--- src/rtl/cpu_run_ctrl.sv ---
// cpu_run_ctrl: run/step/halt controller for the single-cycle core.
// Generates the core clock-enable and supports free-run, single-step, PC
// breakpoints and, with RUNCTL_LIMIT_EN defined, an auto-halt cycle budget
// (adds the cycle_limit_i port).
module cpu_run_ctrl #(
  parameter  int XLEN   = 32,
  parameter  int CNT_W  = 32,
  parameter  int NUM_BP = 2,
  localparam int BPI_W  = (NUM_BP > 1) ? $clog2(NUM_BP) : 1
) (
  input  logic             clk,
  input  logic             rst_n,
  input  logic             run_i,
  input  logic             step_i,
  input  logic             halt_i,
  input  logic             bp_wr_en_i,
  input  logic [BPI_W-1:0] bp_wr_idx_i,
  input  logic [XLEN-1:0]  bp_wr_addr_i,
  input  logic             bp_wr_valid_i,
  input  logic [XLEN-1:0]  pc_i,
`ifdef RUNCTL_LIMIT_EN
  input  logic [CNT_W-1:0] cycle_limit_i,
`endif
  output logic             cpu_en_o,
  output logic             halted_o,
  output logic [2:0]       halt_cause_o,
  output logic [BPI_W-1:0] bp_hit_idx_o,
  output logic [CNT_W-1:0] cycle_cnt_o
);

  typedef enum logic [1:0] {
    S_HALT = 2'd0,
    S_RUN  = 2'd1,
    S_STEP = 2'd2
  } state_e;

  typedef enum logic [2:0] {
    CAUSE_NONE  = 3'b000,
    CAUSE_HALT  = 3'b001,
    CAUSE_STEP  = 3'b010,
    CAUSE_BP    = 3'b011,
    CAUSE_LIMIT = 3'b100
  } cause_e;

  state_e             state_q, state_d;
  cause_e             cause_q, cause_d;
  logic [BPI_W-1:0]   bp_idx_q, bp_idx_d;
  logic               skip_q, skip_d;
  logic [CNT_W-1:0]   cycle_cnt_q;
  logic [NUM_BP-1:0]  bp_valid_q;
  logic [XLEN-1:0]    bp_addr_q [NUM_BP];

  logic [NUM_BP-1:0]  bp_hit_vec;
  logic               bp_match;
  logic [BPI_W-1:0]   bp_first_idx;
  logic               limit_last;
  logic               cpu_en;
  logic               bp_wr_sel;

  // An out-of-range index (NUM_BP not a power of two) writes nothing.
  assign bp_wr_sel = bp_wr_en_i && (32'(bp_wr_idx_i) < NUM_BP);

  // Breakpoint valid bits: cleared by reset, written one entry at a time.
  // NOTE: sequential state uses non-blocking (<=) so every register samples pre-edge values.
  always_ff @(posedge clk or negedge rst_n) begin
    if (!rst_n) begin
      bp_valid_q <= '0;
    end else if (bp_wr_sel) begin
      bp_valid_q[bp_wr_idx_i] <= bp_wr_valid_i;
    end
  end

  // Breakpoint addresses: storage only, qualified by the valid bits.
  // NOTE: no reset on this array -- an entry is ignored until its valid bit is set.
  always_ff @(posedge clk) begin
    if (bp_wr_sel) begin
      bp_addr_q[bp_wr_idx_i] <= bp_wr_addr_i;
    end
  end

  // Compare the presented PC against every valid entry; pick the lowest hit.
  always_comb begin
    bp_hit_vec   = '0;
    bp_first_idx = '0;
    for (int i = 0; i < NUM_BP; i++) begin
      bp_hit_vec[i] = bp_valid_q[i] && (bp_addr_q[i] == pc_i);
    end
    for (int i = NUM_BP - 1; i >= 0; i--) begin
      if (bp_hit_vec[i]) bp_first_idx = BPI_W'(i);
    end
    // The first instruction after leaving S_HALT must run even if it sits on a breakpoint.
    bp_match = !skip_q && (|bp_hit_vec);
  end

`ifdef RUNCTL_LIMIT_EN
  // This executed cycle is the last one the budget allows; zero disables it.
  assign limit_last = (cycle_limit_i != '0) &&
                      (cycle_cnt_q == cycle_limit_i - CNT_W'(1));
`else
  assign limit_last = 1'b0;
`endif

  // Next state, halt bookkeeping and the core clock-enable.
  // NOTE: every always_comb output gets a default first, so no path can infer a latch.
  always_comb begin
    state_d  = state_q;
    cause_d  = cause_q;
    bp_idx_d = bp_idx_q;
    skip_d   = skip_q;
    cpu_en   = 1'b0;
    unique case (state_q)
      S_HALT: begin
        // halt_i is meaningless here; step wins over run.
        if (step_i) begin
          state_d = S_STEP;
          skip_d  = 1'b1;
        end else if (run_i) begin
          state_d = S_RUN;
          skip_d  = 1'b1;
        end
      end
      S_STEP: begin
        cpu_en  = 1'b1;
        state_d = S_HALT;
        cause_d = halt_i ? CAUSE_HALT : CAUSE_STEP;
      end
      S_RUN: begin
        // A breakpoint instruction is never executed; a halt-cycle instruction is.
        cpu_en = !bp_match;
        if (halt_i) begin
          state_d = S_HALT;
          cause_d = CAUSE_HALT;
        end else if (bp_match) begin
          state_d  = S_HALT;
          cause_d  = CAUSE_BP;
          bp_idx_d = bp_first_idx;
        end else if (limit_last) begin
          state_d = S_HALT;
          cause_d = CAUSE_LIMIT;
        end
      end
      default: begin
        state_d = S_HALT;
      end
    endcase
    if (cpu_en) skip_d = 1'b0;
  end

  // Control registers.
  always_ff @(posedge clk or negedge rst_n) begin
    if (!rst_n) begin
      state_q  <= S_HALT;
      cause_q  <= CAUSE_NONE;
      bp_idx_q <= '0;
      skip_q   <= 1'b0;
    end else begin
      state_q  <= state_d;
      cause_q  <= cause_d;
      bp_idx_q <= bp_idx_d;
      skip_q   <= skip_d;
    end
  end

  // Executed-cycle counter; wraps naturally, cleared only by reset.
  always_ff @(posedge clk or negedge rst_n) begin
    if (!rst_n) begin
      cycle_cnt_q <= '0;
    end else if (cpu_en) begin
      cycle_cnt_q <= cycle_cnt_q + CNT_W'(1);
    end
  end

  assign cpu_en_o     = cpu_en;
  assign halted_o     = (state_q == S_HALT);
  assign halt_cause_o = cause_q;
  assign bp_hit_idx_o = bp_idx_q;
  assign cycle_cnt_o  = cycle_cnt_q;

endmodule

--- config.mk ---
export PLATFORM = asap7
export DESIGN_NAME = cpu_run_ctrl
export DESIGN_NICKNAME = d
export VERILOG_FILES = /design/src/rtl/cpu_run_ctrl.sv
export SDC_FILE = /design/constraint.sdc
export NUM_CORES = 1
export LEC_CHECK = 0
export BUFFER_PORTS_ARGS = -buffer_cell BUFx2_ASAP7_75t_R
export CORE_MARGIN = 0.75
export CORE_UTILIZATION = 46
export CORNER = BC
export DETAILED_ROUTE_END_ITERATION = 8
export GPL_TIMING_DRIVEN = 0
export PLACE_DENSITY_LB_ADDON = 0.2
export SLEW_MARGIN = 20
export SYNTH_ARGS = -nofsm -noshare
export SYNTH_HDL_FRONTEND = slang
export SYNTH_SLANG_ARGS = --single-unit
--- constraint.sdc ---
# times in ps, capacitances in fF
create_clock -name clk -period 635 [get_ports clk]
set_clock_uncertainty 10 [all_clocks]
set_input_delay 95.25 -clock clk [delete_from_list [all_inputs] [get_ports clk]]
set_output_delay 95.25 -clock clk [all_outputs]
set_load 2 [all_outputs]
# Word-level counts from Yosys, hierarchy flattened
# Memories as Yosys holds them, arrays and structs flattened.
# Index checks and enable logic that the tools add are counted.
classes:
  bitwise: 1
  n_reduce_logical: 15
  n_lt_le_gt_ge: 2
  mul: 0
  mux: 21
  add_sub_neg: 1
  n_eq_ne: 6
  shift: 0
  div: 0
op_table:
  columns: ["cell", "count"]
  rows:
  - ["== test 32 bit", 2]
  - ["adder 32 x 1 -> 32 bit (second input constant)", 1]
  - ["2-to-1 mux 2 bit", 5]
  - ["2-to-1 mux 1 bit", 9]
  - ["2-to-1 mux 3 bit", 2]
  - ["inequality test 3 bit (second input constant)", 2]
  - ["case mux 3 bit (2 select lines)", 1]
  - ["AND reduction 2 bit", 3]
  - ["logical AND 1 bit", 4]
  - ["case mux 2 bit (2 select lines)", 1]
  - ["nonzero test 2 bit", 2]
  - ["AND reduction 3 bit", 1]
  - ["nonzero test 3 bit", 1]
  - ["bitwise mux 2 bit", 1]
  - ["== test 2 x 1 -> 1 bit (second input constant)", 1]
  - ["== test 2 bit (second input constant)", 1]
  - ["logical NOT 1 bit", 2]
  - ["logical NOT 2 bit", 1]
  - ["less-than comparator 1 x 2 -> 1 bit (second input constant)", 1]
  - ["case mux 1 bit (2 select lines)", 1]
  - ["OR reduction 2 bit", 1]
  - ["demux 1 bit (select 1 bit)", 1]
  - [">= comparator 1 bit (second input constant)", 1]
  - ["NOT 1 bit", 1]
totals:
  latchBits: 0
  input_bits: 72
  out_inout_bits: 38
  regBits: 41
  ram_bits: 64
  wordCells: 53
  n_memories: 1
  romBits: 0
memory_table:
  columns: ["name", "words", "word_bits", "read_ports", "rd_ports_with_merged_regs", "write_ports", "line", "rtl"]
  rows:
  - ["bp_addr_q", 2, 32, 2, 0, 1, "51", "logic [XLEN-1:0] bp_addr_q [NUM_BP];"]

# Longest topological paths before layout
# Gate-level depths: netlist of the first run.
# An unclocked memory read counts as a cell.
logic_depth:
  ltp_word: 9
  ltp_mapped: 8

# Worst setup path after synthesis of the first run
# OpenSTA, ideal clock, no wires.
synth_timing:
  path_kind: "input to output"
  startpoint: "in pc_i[16]"
  endpoint: "out cpu_en_o"
  path_stages: 6
  setup_slack_ps: 265.7
  arrival_time_ps: 264.1
  cell_sequence: "XNOR2x2 OR4x1 OR5x1 OR4x2 OA221x2 BUFx6f"
synth_between:
  elab_chain_len: 6
  elab_cells_between_ends: 8
  classes_between: "eq/ne: 2; mux: 1; reduce/logical: 5"
synth_rtl:
  columns: ["element", "line", "rtl"]
  rows:
  - ["start, declared", "20", "input logic [XLEN-1:0] pc_i,"]
  - ["== test 32 bit", "86", "bp_hit_vec[i] = bp_valid_q[i] && (bp_addr_q[i] == pc_i);"]
  - ["logical AND 1 bit", "86", null]
  - ["OR reduction 2 bit (*)", "92", "bp_match = !skip_q && (|bp_hit_vec);"]
  - ["logical AND 1 bit (*)", "92", null]
  - ["logical NOT 1 bit (*)", "129", "cpu_en = !bp_match;"]
  - ["case mux 1 bit (2 select lines) (*)", "111", "unique case (state_q)"]
  - ["end, declared", "24", "output logic cpu_en_o,"]
# Mark *: on every way between the ends. The rest lies on a longest branch, timed or not.

# Worst setup path in the final report of the first run
layout_timing:
  startpoint: "in pc_i[11]"
  endpoint: "out cpu_en_o"
# Same word-level chain as after synthesis.

==> results.py, run 1 <==
metrics = {
    "status": {
        "outcome": "finished clean",
    },
    "detailed_routing": {
        "firstDrtPassIters": 4,
        "route.vias.total": 5091,
        "detail_route.wirelength_um": 1541,
        "antenna_violating_nets_post_route": 0,
        "drt-vias-per-instance": 6.708,
        "drt_drc": 0,
        "route.detailed.wl_per_inst_um": 2.030,
        "drt_iter0_drc": 154,
    },
    "clock_tree": {
        "cts_resized": 0,
        "root_buffer": "BUFx4_ASAP7_75t_R",
        "cts_made_buffers": 9,
        "ctsHoldBuffers": 0,
        "cts-htree-levels": 3,
        "cts_tree": "done",
        "insertion_delay_ps": 51,
        "cts_num_sinks": 104,
        "post_cts.repair.setup_buffers": 0,
        "cts.path.max_buffers": 2,
        "clkSlewWorstSetupHoldPaths_ps": 23,
    },
    "timing": {
        "timing.final.hold_violations": 0,
        "worstMarginPinSlew_ps": 138.9,
        "fmaxAchievable_ghz": 2.383,
        "final.setup.tns_ps": 0,
        "timing.max_slew.rel_slack": 0.5659,
        "report.final.slew_viol_count": 0,
        "grt_setup_unrepaired": "false",
        "fin_worst_hold_slack_ps": 29.49,
        "final-setup-viol-count": 0,
        "period_minus_slack_ps": 419.6,
        "part_of_the_cycle_the_worst_path_needs": 0.6607,
    },
    "worst_setup_path": {
        "cp-end-kind": "primary output",
        "critPathMaxFanout": 10,
        "start_kind": "input pin",
        "reg2reg_from": "cycle_cnt_o[3]$_DFFE_PN0P_",
        "crit-reg2reg-capture": "cycle_cnt_o[31]$_DFFE_PN0P_",
        "crit_arrival_ps": 314,
        "rrSetupSlack_ps": 346,
        "cp.required_ps": 530,
        "cp_cell_sequence": "BUFx2, AO22x1, OR5x1, OR5x1, OR4x2, OA221x2, BUFx6f, BUFx2",
        "path_class": "input pin to primary output",
        "critPathSlowestCell": "OA221x2_ASAP7_75t_R",
        "rr_worst_depth": 7,
        "max_stage_delay_ps": 38,
        "launch_point_of_the_critical_path": "pc_i[11]",
    },
    "power": {
        "static_leakage_uw": 0.05180,
        "power.density_cell_area_nw_per_um2": 7695,
        "power.total_uw": 681.9,
        "power.ir.vdd_worst_uv": 2694,
    },
    "finish": {
        "multi_input_comb_area_sq_um": 36.93,
        "share_of_layout_cells_above_drive_strength_1": 0.3238,
        "final_net_count": 734,
        "syn_to_final_growth_pct": 18.90,
        "num_antenna_cells": 0,
        "num-fill-cells": 820,
        "ff_latch_area_sq_um": 33.83,
        "finalCoreUtilization": 0.5623,
    },
    "floorplanning": {
        "width_of_the_die_um": 14.23,
        "coreArea_sq_um": 157.6,
        "placement_rows": 46,
        "num_io_pins": 110,
        "die_area_sq_um": 202.5,
        "initial_core_utilization": 0.4729,
        "die_y_um": 14.23,
    },
    "placement": {
        "place.gp.congestion": 0.5987,
        "io_buffers": 108,
        "dp.final_hpwl_um": 1209,
    },
    "global_routing": {
        "grt_first_pass_wirelength_um": 2385,
        "grt_overflow": 0,
        "grt_pass1_vias": 4892,
        "grt_util_all_layers": 0.09664,
        "largest_net_degree_at_the_start_of_global_routing": 41,
    },
    "worst_hold_path": {
        "worst_hold_launch": "cycle_cnt_o[20]$_DFFE_PN0P_",
        "worst_hold_path.num_cells": 1,
        "path_category_of_the_worst_min_delay_check": "flip-flop to flip-flop",
        "hold_end": "cycle_cnt_o[20]$_DFFE_PN0P_",
    },
    "logic_synthesis": {
        "count_of_warnings_emitted_by_yosys": 1,
        "synth.top_cells.by_count": "90 x NOR2x1_ASAP7_75t_R, 77 x AO21x1_ASAP7_75t_R, 64 x DFFHQNx1_ASAP7_75t_R",
        "synth_most_common_cell": "NOR2x1_ASAP7_75t_R",
        "synthesis.area_sq_um": 74.53,
        "post_synth_num_cell_types": 36,
        "yosysTopAreaCellShare": 0.2504,
        "synth.area.top_cells": "DFFHQNx1_ASAP7_75t_R 25%, DFFASRHQNx1_ASAP7_75t_R 20%, NOR2x1_ASAP7_75t_R 11%, AO21x1_ASAP7_75t_R 9.0%, XNOR2x1_ASAP7_75t_R 5.6%",
        "netlist_instances": 504,
        "synth_largest_area_cell": "DFFHQNx1_ASAP7_75t_R",
        "async_reset_ff_frac": 0.3846,
        "synth_area_per_cell_sq_um": 0.1479,
        "ys_seq_area_frac": 0.4538,
        "synth_top_flop_cell": "DFFHQNx1_ASAP7_75t_R",
        "post_synthesis_register_bit_count": 104,
    },
    "flow_run": {
        "timing.max_cap.violations": 0,
    },
}
## kinds of logic (layout without fill, tap and decap cells)
family | count (synthesis) | after routing | synth area share
DFF | 104 | 104 | 0.4538
other | 2 | 41 | 0.001174
and+or+nand+nor | 161 | 161 | 0.2077
buffers and inverters | 66 | 190 | 0.04949
AOI/OAI and AO/OA | 105 | 105 | 0.1410
xor gates and xnor gates | 66 | 66 | 0.1467
## metal layers
| metal | track usage | wire [um] | vias to the layer above |
|---|---|---|---|
| M1 | - | - | 1922 |
| M2 | 0.2289 | 605 | 2778 |
| M3 | 0.1746 | 682 | 311 |
| M4 | 0.03121 | 157 | 80 |
| M5 | 0.04250 | 95 | 0 |
| M6 | 0 | 0 | 0 |
| M7 | 0 | 0 | - |
## layout by cell type, fill, tap and decap left out, drive strengths merged
master and count:
NOR3 1, OAI22 6, AND4 14, DFFASRHQN 40, OR2 1, NAND2 3
BUF 140, AO21 77, OR5 7, AO221 3, AND5 6, OAI21 1
OR4 11, XOR2 17, AND2 10, AO22 6, AOI22 1, DFFHQN 64
NOR2 90, OA222 1, XNOR2 49, AND3 15, AOI21 6, OR3 3
TIEHI 40, OA221 1, OA21 3, INV 50, TIELO 1
## state kept, by name (all words and copies together), names as in the netlist
signal / cells
halt_cause_o: 2
bp_addr_q: 64
state_q: 2
cycle_cnt_o: 32
bp_valid_q: 2
bp_hit_idx_o: 1
skip_q: 1
## critical path, delay by kind of cell
kind	cells	cell delay (ps)
AOI/OAI and AO/OA	2	60
buffers and inverters	3	55
and+or+nand+nor	3	98
## area by class of cell
class | count | area share
Tap cell | 92 | 0.03027
Buffer | 20 | 0.01892
Multi-Input combinational cell | 332 | 0.4167
Inverter | 46 | 0.02270
Clock inverter | 4 | 0.003620
Tie cell | 41 | 0.02024
Sequential cell | 104 | 0.3817
Clock buffer | 12 | 0.01695
Timing Repair Buffer | 108 | 0.08885
## worst max-delay path by stage
| stage | endpoint | slack [ps] | depth (start not counted) |
|---|---|---|---|
| floorplan | cpu_en_o | 266 | 6 |
| global placement | cpu_en_o | 217 | 8 |
| detailed placement | cpu_en_o | 218 | 8 |
| CTS | cpu_en_o | 217 | 8 |
| global route | cpu_en_o | 211 | 8 |
| finish | cpu_en_o | 215 | 8 |
## through the flow
step	cells	instance area, sq um	setup WS (ps)
after floorplan	543	76.24	265.7
after global placement	743	86.79	217.4
after detailed placement	743	86.79	217.7
after CTS	759	88.62	216.7
after global routing	759	88.62	211.5
final	759	88.62	215.4
## report_power, final
part / leakage [uW] / switching, uW / internal (uW)
combinational: 0.0354 / 95.9 / 110
clock: 0.00146 / 84.4 / 62.9
sequential: 0.0150 / 38.5 / 290
total: 0.0518 / 219 / 463
No activity file was read; power rests on OpenSTA's default activity.
==> inputs of run 2 (changes only) <==
==> constraint.sdc (replaced) <==
# times in ps, capacitances in fF
create_clock -name clk -period 346 [get_ports clk]
set_clock_uncertainty 10 [all_clocks]
set_input_delay 51.9 -clock clk [delete_from_list [all_inputs] [get_ports clk]]
set_output_delay 51.9 -clock clk [all_outputs]
set_load 2 [all_outputs]
==> results.py, run 2 (same netlist as run 1, synthesis figures left out) <==
metrics = {
    "detailed_routing": {
        "drt_drc": 0,
        "wl_m2_um": 602,
        "firstDrtPassIters": 2,
        "route.detailed.wl_per_inst_um": 2.021,
        "antenna_violating_nets_post_route": 0,
        "routed_m4_length_um": 163,
        "detail_route.wirelength_um": 1560,
        "drt-vias-per-instance": 6.701,
        "total_m3_wirelength_after_detailed_routing_um": 699,
        "route.vias.total": 5173,
        "drt_iter0_drc": 137,
    },
    "finish": {
        "largest_register": "bp_addr_q",
        "num-fill-cells": 819,
        "share_of_layout_cells_above_drive_strength_1": 0.3368,
        "layout.cells.most_common": "BUFx2_ASAP7_75t_R",
        "num_antenna_cells": 0,
        "ff_latch_area_sq_um": 33.83,
        "syn_to_final_growth_pct": 20.40,
        "multi_input_comb_area_sq_um": 36.93,
        "final_net_count": 747,
        "most_used_cells_in_the_layout_excluding_fill_and_tap_cells": "126 x BUFx2_ASAP7_75t_R, 90 x NOR2x1_ASAP7_75t_R, 77 x AO21x1_ASAP7_75t_R",
        "finalCoreUtilization": 0.5694,
        "largest_register_ffs": 64,
    },
    "clock_tree": {
        "cts_made_buffers": 9,
        "cts-htree-levels": 3,
        "cts_num_sinks": 104,
        "cts_resized": 0,
        "insertion_delay_ps": 50,
        "cts_tree": "done",
        "clkSlewWorstSetupHoldPaths_ps": 23,
        "root_buffer": "BUFx4_ASAP7_75t_R",
        "cts.path.max_buffers": 2,
    },
    "power": {
        "share_clk_of_total_power": 0.214,
        "p_int_uw": 858.8,
        "power.ir.vdd_worst_uv": 4476,
        "p_comb_frac": 0.310,
        "pwr-share-seq": 0.476,
        "power.density_cell_area_nw_per_um2": 14080,
        "netSwitchingFraction": 0.3202,
        "static_leakage_uw": 0.05281,
        "power.net_switching_uw": 404.5,
    },
    "floorplanning": {
        "die_area_sq_um": 202.5,
        "num_io_pins": 110,
        "placement_rows": 46,
        "die_y_um": 14.23,
        "initial_core_utilization": 0.4729,
        "coreArea_sq_um": 157.6,
        "width_of_the_die_um": 14.23,
    },
    "global_routing": {
        "grt_overflow": 0,
        "grt_util_all_layers": 0.09767,
        "grt_pass1_vias": 4939,
        "grt_first_pass_wirelength_um": 2409,
        "largest_net_degree_at_the_start_of_global_routing": 41,
    },
    "placement": {
        "dp.final_hpwl_um": 1209,
        "io_buffers": 108,
        "place.gp.congestion": 0.5987,
        "dp_slack_ps": 15.38,
    },
    "worst_setup_path": {
        "rrSetupSlack_ps": 57,
        "rr_worst_depth": 7,
        "cp.required_ps": 284,
        "cp-end-kind": "primary output",
        "path_class": "flip-flop to primary output",
        "reg2reg_from": "cycle_cnt_o[3]$_DFFE_PN0P_",
        "crit-reg2reg-capture": "cycle_cnt_o[31]$_DFFE_PN0P_",
        "launch_point_of_the_critical_path": "bp_addr_q[0][16]$_DFFE_PP_",
        "crit_arrival_ps": 277,
        "critPathMaxFanout": 2,
        "start_kind": "flip-flop",
    },
    "flow_run": {
        "timing.max_cap.violations": 0,
    },
    "worst_hold_path": {
        "worst_hold_launch": "bp_wr_addr_i[8]",
        "hold_end": "bp_addr_q[0][8]$_DFFE_PP_",
        "worst_hold_path.num_cells": 2,
        "path_category_of_the_worst_min_delay_check": "input pin to flip-flop",
    },
    "timing": {
        "part_of_the_cycle_the_worst_path_needs": 0.9791,
        "period_minus_slack_ps": 338.8,
        "postLayoutSetupSlackWorst_ps": 7.215,
        "worstMarginPinSlew_ps": 139.2,
        "report.final.slew_viol_count": 0,
        "final.setup.tns_ps": 0,
        "timing.max_slew.rel_slack": 0.5650,
        "fmaxAchievable_ghz": 2.952,
        "final-setup-viol-count": 0,
        "grt_setup_unrepaired": "false",
        "timing.final.hold_violations": 0,
    },
    "status": {
        "outcome": "finished clean",
    },
}
run 2: worst max-delay path, cell delays in order, from the launching register on:
cell,delay (ps)
DFFHQNx1_ASAP7_75t_R,46
XNOR2x2_ASAP7_75t_R,29
OR4x1_ASAP7_75t_R,26
OR5x1_ASAP7_75t_R,34
OR4x2_ASAP7_75t_R,32
OA221x2_ASAP7_75t_R,31
BUFx6f_ASAP7_75t_R,14
BUFx2_ASAP7_75t_R,14
run 2: power groups by stage:
stage	registers [uW]	logic, uW	clock network, uW
floorplan	610	286	0
global placement	617	374	0
detailed placement	619	377	0
CTS	603	385	273
global route	607	407	287
finish	602	391	271
run 2: area by class of cell:
class                           instances  share of cell area
Timing Repair Buffer                  121              0.1002
Buffer                                 20             0.01868
Sequential cell                       104              0.3769
Clock buffer                           12             0.01673
Multi-Input combinational cell        332              0.4115
Clock inverter                          4            0.003574
Inverter                               46             0.02242
Tap cell                               92             0.02989
Tie cell                               41             0.01998
run 2: worst max-delay path by stage:
stage | to | slack, ps | cells after the start
global placement | cpu_en_o | 15 | 8
floorplan | cpu_en_o | 63 | 6
CTS | cpu_en_o | 2 | 7
detailed placement | cpu_en_o | 15 | 8
global route | cpu_en_o | 0.2 | 7
finish | cpu_en_o | 7 | 7
run 2: repair_timing:
| action | in CTS | in global routing |
|---|---|---|
| pin swaps | 2 | 4 |
| endpoints found under the setup margin | 1 | 1 |
| hold endpoints to repair | 0 | 1 |
| hold buffers | 0 | 1 |
| setup buffers | 6 | 6 |
run 2: layer usage:
metal,global-route usage,up-vias,share of wire
M3,0.1775,355,0.45
M7,0,-,0
M4,0.03121,79,0.10
M2,0.2308,2790,0.39
M1,-,1949,-
M5,0.04250,0,0.060
M6,0,0,0
run 2: per-stage QoR:
step	hold slack, ps	instances	total power (uW)	area [sq um]
2_1_floorplan	25.00	543	896.2	76.24
3_3_place_gp	29.29	743	991.1	86.79
3_5_place_dp	29.46	743	995.4	86.79
4_1_cts	1.427	765	1261	89.14
5_1_grt	0.1175	772	1301	89.74
6_report	3.279	772	1263	89.74
==> inputs of run 3 (changes only) <==
==> constraint.sdc (replaced) <==
# times in ps, capacitances in fF
create_clock -name clk -period 380 [get_ports clk]
set_clock_uncertainty 10 [all_clocks]
set_input_delay 76 -clock clk [delete_from_list [all_inputs] [get_ports clk]]
set_output_delay 76 -clock clk [all_outputs]
set_load 2 [all_outputs]
==> results.py, run 3 (same netlist as run 1, synthesis figures left out) <==
metrics = {
    "timing": {
        "period_minus_slack_ps": 371.8,
        "part_of_the_cycle_the_worst_path_needs": 0.9784,
        "fmaxAchievable_ghz": 2.690,
        "timing.max_slew.rel_slack": 0.5641,
        "final-setup-viol-count": 0,
        "grt_setup_unrepaired": "false",
        "final.setup.tns_ps": 0,
        "fin_worst_hold_slack_ps": 26.78,
        "worstMarginPinSlew_ps": 139.5,
        "report.final.slew_viol_count": 0,
        "postLayoutSetupSlackWorst_ps": 8.193,
        "timing.final.hold_violations": 0,
    },
    "power": {
        "power.density_cell_area_nw_per_um2": 12840,
        "power.total_uw": 1154,
        "power.ir.vdd_worst_uv": 4492,
        "static_leakage_uw": 0.05293,
    },
    "detailed_routing": {
        "drt_drc": 0,
        "antenna_violating_nets_post_route": 0,
        "route.vias.total": 5174,
        "detail_route.wirelength_um": 1561,
        "firstDrtPassIters": 2,
        "route.detailed.wl_per_inst_um": 2.019,
        "drt_iter0_drc": 160,
        "drt-vias-per-instance": 6.693,
    },
    "clock_tree": {
        "insertion_delay_ps": 51,
        "cts_num_sinks": 104,
        "cts_tree": "done",
        "root_buffer": "BUFx4_ASAP7_75t_R",
        "cts_made_buffers": 9,
        "clkSlewWorstSetupHoldPaths_ps": 23,
        "cts-htree-levels": 3,
        "cts.path.max_buffers": 2,
    },
    "worst_setup_path": {
        "max_stage_delay_ps": 45,
        "critPathSlowestCell": "DFFHQNx1_ASAP7_75t_R",
        "rr_worst_depth": 9,
        "critPathMaxFanout": 7,
        "start_kind": "flip-flop",
        "cp-end-kind": "primary output",
        "reg2reg_from": "bp_addr_q[0][16]$_DFFE_PP_",
        "rrSetupSlack_ps": 86,
        "crit-reg2reg-capture": "cycle_cnt_o[31]$_DFFE_PN0P_",
        "cp.required_ps": 294,
        "crit_arrival_ps": 286,
        "path_class": "flip-flop to primary output",
        "cp_cell_sequence": "XNOR2x2, OR4x1, OR5x1, OR4x2, OA221x2, BUFx6f, BUFx2",
        "launch_point_of_the_critical_path": "bp_addr_q[0][16]$_DFFE_PP_",
    },
    "flow_run": {
        "timing.max_cap.violations": 0,
    },
    "status": {
        "outcome": "finished clean",
    },
    "finish": {
        "largest_register": "bp_addr_q",
        "share_of_layout_cells_above_drive_strength_1": 0.3377,
        "layout.cells.most_common": "BUFx2_ASAP7_75t_R",
        "syn_to_final_growth_pct": 20.54,
        "most_used_cells_in_the_layout_excluding_fill_and_tap_cells": "125 x BUFx2_ASAP7_75t_R, 90 x NOR2x1_ASAP7_75t_R, 77 x AO21x1_ASAP7_75t_R",
        "largest_register_ffs": 64,
        "layoutNonFillerInstCount": 773,
        "num_antenna_cells": 0,
        "final_net_count": 748,
    },
    "floorplanning": {
        "die_y_um": 14.23,
        "placement_rows": 46,
        "die_area_sq_um": 202.5,
        "initial_core_utilization": 0.4729,
        "width_of_the_die_um": 14.23,
        "num_io_pins": 110,
        "coreArea_sq_um": 157.6,
    },
    "worst_hold_path": {
        "worst_hold_path.num_cells": 2,
        "path_category_of_the_worst_min_delay_check": "input pin to flip-flop",
        "hold_end": "state_q[1]$_DFFE_PN0P_",
        "worst_hold_launch": "step_i",
    },
    "global_routing": {
        "grt_overflow": 0,
        "grt_pass1_vias": 4901,
        "largest_net_degree_at_the_start_of_global_routing": 41,
        "grt_first_pass_wirelength_um": 2394,
        "grt_util_all_layers": 0.09699,
    },
    "placement": {
        "placed_cells_incl_taps": 743,
        "place.gp.congestion": 0.5987,
        "dp_slack_ps": 1.183,
        "dp.final_hpwl_um": 1209,
        "io_buffers": 108,
    },
}
-- run 3: power by group --
group	switching (uW)	total (uW)	leakage (uW)	internal (uW)
clock	141	246	0.00146	105
combinational	164	359	0.0365	195
sequential	63.8	549	0.0150	485
-- run 3: final cells by class --
cell class | count | area (sq um)
Buffer | 20 | 1.677
Clock buffer | 12 | 1.502
Clock inverter | 4 | 0.3208
Fill cell | 817 | 67.77
Inverter | 46 | 2.012
Multi-Input combinational cell | 332 | 36.93
Sequential cell | 104 | 33.83
Tap cell | 92 | 2.683
Tie cell | 41 | 1.793
Timing Repair Buffer | 122 | 9.098
-- run 3: through the flow --
step | cell area (sq um) | utilization
after floorplan | 76.24 | -
after global placement | 86.79 | 0.5507
after detailed placement | 86.79 | 0.5507
after CTS | 88.79 | 0.5634
after global routing | 89.84 | 0.5700
final | 89.84 | 0.5700
-- run 3: timing repair --
item,4_1_cts,5_1_grt
pin swaps,1,2
setup buffers,2,12
hold buffers,0,0
endpoints found under the setup margin,1,1
gates resized for setup,0,0
cloned,0,0
-- run 3: worst max-delay path by stage --
stage	endpoint	slack, ps	cells past startpoint
finish	cpu_en_o	8	7
floorplan	cpu_en_o	49	6
global route	cpu_en_o	0.2	7
detailed placement	cpu_en_o	1	8
CTS	cpu_en_o	0.1	7
global placement	cpu_en_o	0.9	8
-- run 3: worst max-delay path, delay by kind of cell, from the launching register on --
kind	cells	cell delay, ps
XOR/XNOR	1	29
AND/OR/NAND/NOR	3	95
flip-flops	1	45
AO/OA/AOI/OAI	1	32
buffers and inverters	2	32
-- run 3: layer usage --
metal | up-vias | routed length (um) | global-route usage
M1 | 1950 | - | -
M2 | 2813 | 605 | 0.2308
M3 | 328 | 692 | 0.1746
M4 | 83 | 167 | 0.03121
M5 | 0 | 95 | 0.04250
M6 | 0 | 0 | 0
M7 | - | 0 | 0
